===== src/rtl/mcs6530_timer.sv =====
// MCS6530 interval timer: 8-bit down-counter behind a 1/8/64/1024 prescaler,
// with an interrupt flag and enable driving the active-low IRQ level.
module mcs6530_timer (
   input  logic       phi2,
   input  logic       rst,
   input  logic       sel,
   input  logic       we,
   input  logic [3:0] a,
   input  logic [7:0] di,
   output logic [7:0] dout,
   output logic       irq_flag,
   output logic       irq_en,
   output logic       irq
);

   logic [7:0] count;
   logic [9:0] pre;
   logic [1:0] div;
   logic       fast;
   logic       flag;
   logic       en;

   logic       wr;
   logic       rd_tmr;
   logic       rd_sts;
   logic       dec;
   logic       underflow;
   logic       unused_a2;

   function automatic logic [9:0] reload(input logic [1:0] d);
      case (d)
         2'b00:   reload = 10'd0;
         2'b01:   reload = 10'd7;
         2'b10:   reload = 10'd63;
         default: reload = 10'd1023;
      endcase
   endfunction

   always_comb begin
      wr        = sel & we;
      rd_tmr    = sel & ~we & ~a[0];
      rd_sts    = sel & ~we & a[0];
      dec       = (pre == 10'd0);
      underflow = ~wr & dec & (count == 8'h00);
      unused_a2 = a[2];
   end

   always_ff @(posedge phi2) begin
      if (rst) begin
         count <= 8'hFF;
         pre   <= 10'd0;
         div   <= 2'b00;
         fast  <= 1'b0;
         flag  <= 1'b0;
         en    <= 1'b0;
      end else if (wr) begin
         count <= di;
         div   <= a[1:0];
         en    <= a[3];
         pre   <= reload(a[1:0]);
         fast  <= 1'b0;
         flag  <= 1'b0;
      end else begin
         if (!dec) begin
            pre <= pre - 10'd1;
         end else begin
            count <= count - 8'd1;
            // Underflow drops straight into divide-by-one, so the next
            // decrement lands on the very next edge.
            if (count == 8'h00) begin
               pre  <= 10'd0;
               fast <= 1'b1;
            end else begin
               pre <= fast ? 10'd0 : reload(div);
            end
         end
         if (underflow)
            flag <= 1'b1;
         else if (rd_tmr)
            flag <= 1'b0;
         if (rd_tmr)
            en <= a[3];
      end
   end

   always_comb begin
      dout = 8'h00;
      if (rd_tmr)
         dout = count;
      else if (rd_sts)
         dout = {flag, 7'b0};
   end

   assign irq_flag = flag;
   assign irq_en   = en;
   assign irq      = ~(flag & en);

endmodule


===== config.mk =====
export PLATFORM = asap7
export DESIGN_NAME = mcs6530_timer
export DESIGN_NICKNAME = d
export VERILOG_FILES = /design/src/rtl/mcs6530_timer.sv
export SDC_FILE = /design/constraint.sdc
export NUM_CORES = 1
export LEC_CHECK = 0
export BUFFER_PORTS_ARGS = -buffer_cell BUFx2_ASAP7_75t_R
export CAP_MARGIN = 20
export CORE_MARGIN = 1
export CORE_UTILIZATION = 25
export CORNER = TC
export CTS_BUF_LIST = BUFx4_ASAP7_75t_R BUFx8_ASAP7_75t_R
export DETAILED_ROUTE_END_ITERATION = 10
export GPL_TIMING_DRIVEN = 0
export MAX_ROUTING_LAYER = M5
export PLACE_DENSITY = 0.46
export SYNTH_ARGS = -nofsm -noshare
export SYNTH_HDL_FRONTEND = slang
export SYNTH_SLANG_ARGS = --single-unit

===== constraint.sdc =====
# times in ps, capacitances in fF
create_clock -name phi2 -period 530 [get_ports phi2]
set_input_delay 132.5 -clock phi2 [delete_from_list [all_inputs] [get_ports phi2]]
set_output_delay 132.5 -clock phi2 [all_outputs]
set_load 3 [all_outputs]

# After elaboration in Yosys (flattened, before gate mapping)
# Cells that the tools add are included.
# totals
input_bits,16
out_inout_bits,11
register_bits,23
# classes
bitwise,11
n_eq_ne,4
n_reduce_logical,9
add_sub_neg,2
n_mux,14
# op_table
op,count
case mux 10 bit (3 select lines),2
two-way mux 10 bit,4
two-way mux 8 bit,4
logical NOT 10 bit,1
"subtractor 10 x 1 -> 10 bit, second input constant",1
logical NOT 8 bit,1
"subtractor 8 x 1 -> 8 bit, second input constant",1
AND 1 bit,7
nonzero test 2 bit,3
"equality test 2 x 1 -> 1 bit, second input constant",2
"equality test 2 bit, second input constant",2
logical NOT 2 bit,2
two-way mux 1 bit,4
inverter 1 bit,4
AND reduction 2 bit,1
OR reduction 2 bit,1

# Depth between registers and ports, before layout
# logic_depth
depth_word,6
depth_mapped,5
depth_no_buf,4

# Least setup slack after synthesis
# No wires, ideal clock.
# synth_path
path_type,input to output
from,input sel
to,output dout[0]
arrival_ps,224.3
path_slack_ps,173.2
required_time_ps,397.5
stages,4
cell_sequence,INVx1 OR3x1 BUFx2 NOR2x1
# synth_between
elab_chain_cells,3
# synth_lines
item,line_no,rtl
"start, declared",6,"input logic sel,"
AND 1 bit (2 in a row),41,rd_tmr = sel & ~we & ~a[0];
two-way mux 8 bit,88,if (rd_tmr)
"end, declared",10,"output logic [7:0] dout,"
# No other way between the ends.

# Worst setup path after layout
# layout_path
from,input sel
to,output dout[2]
# Same word-level chain as after synthesis.

==> flow_summary.json <==
{
  "cts-root-buf": "BUFx4",
  "ys.flop_type": "DFFHQNx1",
  "syn_area_um2": 19.9,
  "ios": 27,
  "hold_viol": 0,
  "ys_warn_count": 1,
  "grt_pass1_wl_um": 659,
  "postCtsHoldBufs": 0,
  "fin_nets": 197,
  "die_h_um": 10.9,
  "crit_path_max_incr_delay_ps": 37,
  "r2r-end": "count[1]$_SDFFE_PP1P_",
  "crit_fanout": 10,
  "tritoncts": "built",
  "gp_congestion": 0.542,
  "setup.worst_path.end": "dout[2]",
  "fp.dieW_um": 10.9,
  "ir_worst_vdd_uv": 1720,
  "row_count": 32,
  "yosys.area.top_type": "DFFHQNx1",
  "num_vias": 1400,
  "synth_commonest_cells": "24 x AO21x1, 23 x DFFHQNx1, 12 x NOR2x1",
  "path_depth": 6,
  "clockBufferDepth": 2,
  "nFillCells": 374,
  "setup_tns_ps": 0,
  "endpoint_kind": "output port",
  "finalSetupViolCount": 0,
  "io_buffers": 25,
  "reg2reg_slack_ps": 278,
  "arrival_ps": 272,
  "seq_area_frac_synth": 0.337,
  "worstMarginPinSlew_ps": 58.7,
  "diodes": 0,
  "reg2reg_from": "pre[0]$_SDFF_PP0_",
  "start_util": 0.260,
  "grt_pass1_vias": 1461,
  "area_growth_pct": 20.4,
  "cpMaxStageDelayCell": "BUFx2",
  "design_area_um2": 24.0,
  "synth_top_area_frac": 0.337,
  "power.total_mw": 0.216,
  "routed_wl_um": 407,
  "rsz0062_at_grt": "false",
  "cp_cell_sequence": "BUFx2 -> INVx1 -> OR3x1 -> BUFx2 -> NOR2x1 -> BUFx2",
  "drt_iter0_markers": 22,
  "clk_pin_slew_ps": 25,
  "synth_fp_nets": 167,
  "cp.buffers_inverters": 4,
  "first_pass_iters": 3,
  "utilization": 0.313,
  "synthTopCellsByArea": "DFFHQNx1 34%, AO21x1 11%, NOR2x1 5.3%, XNOR2x1 4.4%, XNOR2x2 4.0%",
  "seqCellArea_um2": 6.71,
  "clock_latency_ps": 54,
  "fin_skew_ps": 2.51,
  "core_um2": 76.5,
  "relSlewSlack": 0.817,
  "cts-buffers-inserted": 3,
  "cp_top_family": "buffers and inverters",
  "post-route-period-util": 0.763,
  "outcome": "completed",
  "crit_type": "input pin to output port",
  "crit_path_start": "sel",
  "synth.avg_cell_area_um2": 0.132,
  "dieArea_um2": 119,
  "slew_violations": 0,
  "wl_m3_um": 212,
  "htree_num_levels": 1,
  "p_leak_nw": 20.0,
  "wl_m2_um": 167,
  "crit_top_cell": "BUFx2",
  "maxCapViolations": 0,
  "cellPowerDensity_nw_per_um2": 9020,
  "final_cells": 244,
  "synth.most_common_cell": "AO21x1",
  "ys_ff_latch": 23,
  "synth_cell_types": 31,
  "timing.fmax_mhz": 2470,
  "cts_resized": 0,
  "ys_async_sr_fraction": 0,
  "drtAntennaViolNets": 0,
  "dr_wl_m4_um": 12,
  "grt_remaining_overflow": 0,
  "cts_setup_buffers": 0,
  "reg2reg_depth": 5,
  "fin_crit_ps": 405,
  "dp_hpwl_um": 315,
  "drive_gt1_frac": 0.394,
  "dp_cells": 240,
  "wl_per_cell_um": 1.67,
  "grt_max_degree": 14,
  "grt_usage": 0.0547,
  "dpl_cell_area_um2": 23.6,
  "postSynthCellCount": 151,
  "critPathLaunchType": "input pin",
  "viasPerCell": 5.74,
  "critPathRequiredTime_ps": 398,
  "multi_input_area_um2": 12.0,
  "drcViolationCount": 0,
  "clock_sinks": 23,
  "hold_class": "register to register"
}
## stage by stage
step | hold slack [ps] | setup WS (ps)
5_1_grt | 75.9 | 117
4_1_cts | 72.7 | 124
3_3_place_gp | 74.5 | 126
3_5_place_dp | 72.1 | 124
6_report | 73.5 | 125
2_1_floorplan | 69.9 | 173
## final cells by class
type,count,area share
clock buffer,3,0.0128
sequential,23,0.280
buffer,7,0.0286
clock inverter,1,0.00243
multi-input combinational,110,0.502
timing repair buffer,25,0.0761
inverter,11,0.0201
tap,64,0.0779
## report_power, final
| part | switching, mW | total [mW] | internal (mW) |
|---|---|---|---|
| logic | 0.0500 | 0.105 | 0.0549 |
| registers | 0.0135 | 0.0836 | 0.0701 |
| clock network | 0.0166 | 0.0274 | 0.0108 |
| total | 0.0801 | 0.216 | 0.136 |
## routing by layer
layer | GRT usage | vias up | share of wire
M4 | 0.0143 | 17 | 0.029
M5 | 0.00966 | 0 | 0.034
M1 | - | 588 | -
M3 | 0.0937 | 41 | 0.52
M2 | 0.0848 | 754 | 0.41
M7 | - | - | 0
M6 | - | 0 | 0
## layout by cell type (no fill, tap or decap), types with 3 or more instances in the layout
cell type  count
AND3x1         8
AND4x1         5
BUFx4          3
INVx1         11
AND4x2         6
NAND2x1        5
OR3x1          3
BUFx2         28
OR4x1          3
NOR2x1        12
AND2x2         6
XNOR2x1        5
XNOR2x2        5
AO21x1        24
OR2x2          3
OA211x2        3
DFFHQNx1      23
AND5x1         3
AO21x2         5
## worst min-delay path by stage
stage	startpoint	endpoint	slack, ps	cells past startpoint
6_report	fast$_SDFFE_PP0P_	fast$_SDFFE_PP0P_	73	2
5_1_grt	fast$_SDFFE_PP0P_	fast$_SDFFE_PP0P_	76	2
4_1_cts	fast$_SDFFE_PP0P_	fast$_SDFFE_PP0P_	73	2
3_5_place_dp	fast$_SDFFE_PP0P_	fast$_SDFFE_PP0P_	72	2
3_3_place_gp	fast$_SDFFE_PP0P_	fast$_SDFFE_PP0P_	75	2
2_1_floorplan	fast$_SDFFE_PP0P_	fast$_SDFFE_PP0P_	70	2
## worst register-to-register path, stage by stage (launching register included)
cell      delay, ps
DFFHQNx1         73
AND4x2           54
BUFx6f           30
AND4x2           39
XNOR2x1          22
AO21x2           24
## cells by family (layout without fill, tap and decap cells)
kind of cell / count (synthesis) / count (layout) / synth area share
simple gates: 57 / 57 / 0.286
flops: 23 / 23 / 0.337
xor+xnor: 10 / 10 / 0.0842
compound gates: 43 / 43 / 0.234
buf+inv: 18 / 47 / 0.0586
## state kept, by name, indices dropped and copies added, names as in the netlist
register / flops
count: 8
fast: 1
div: 2
irq_en: 1
pre: 10
irq_flag: 1
(Power assumes the default switching activity.)
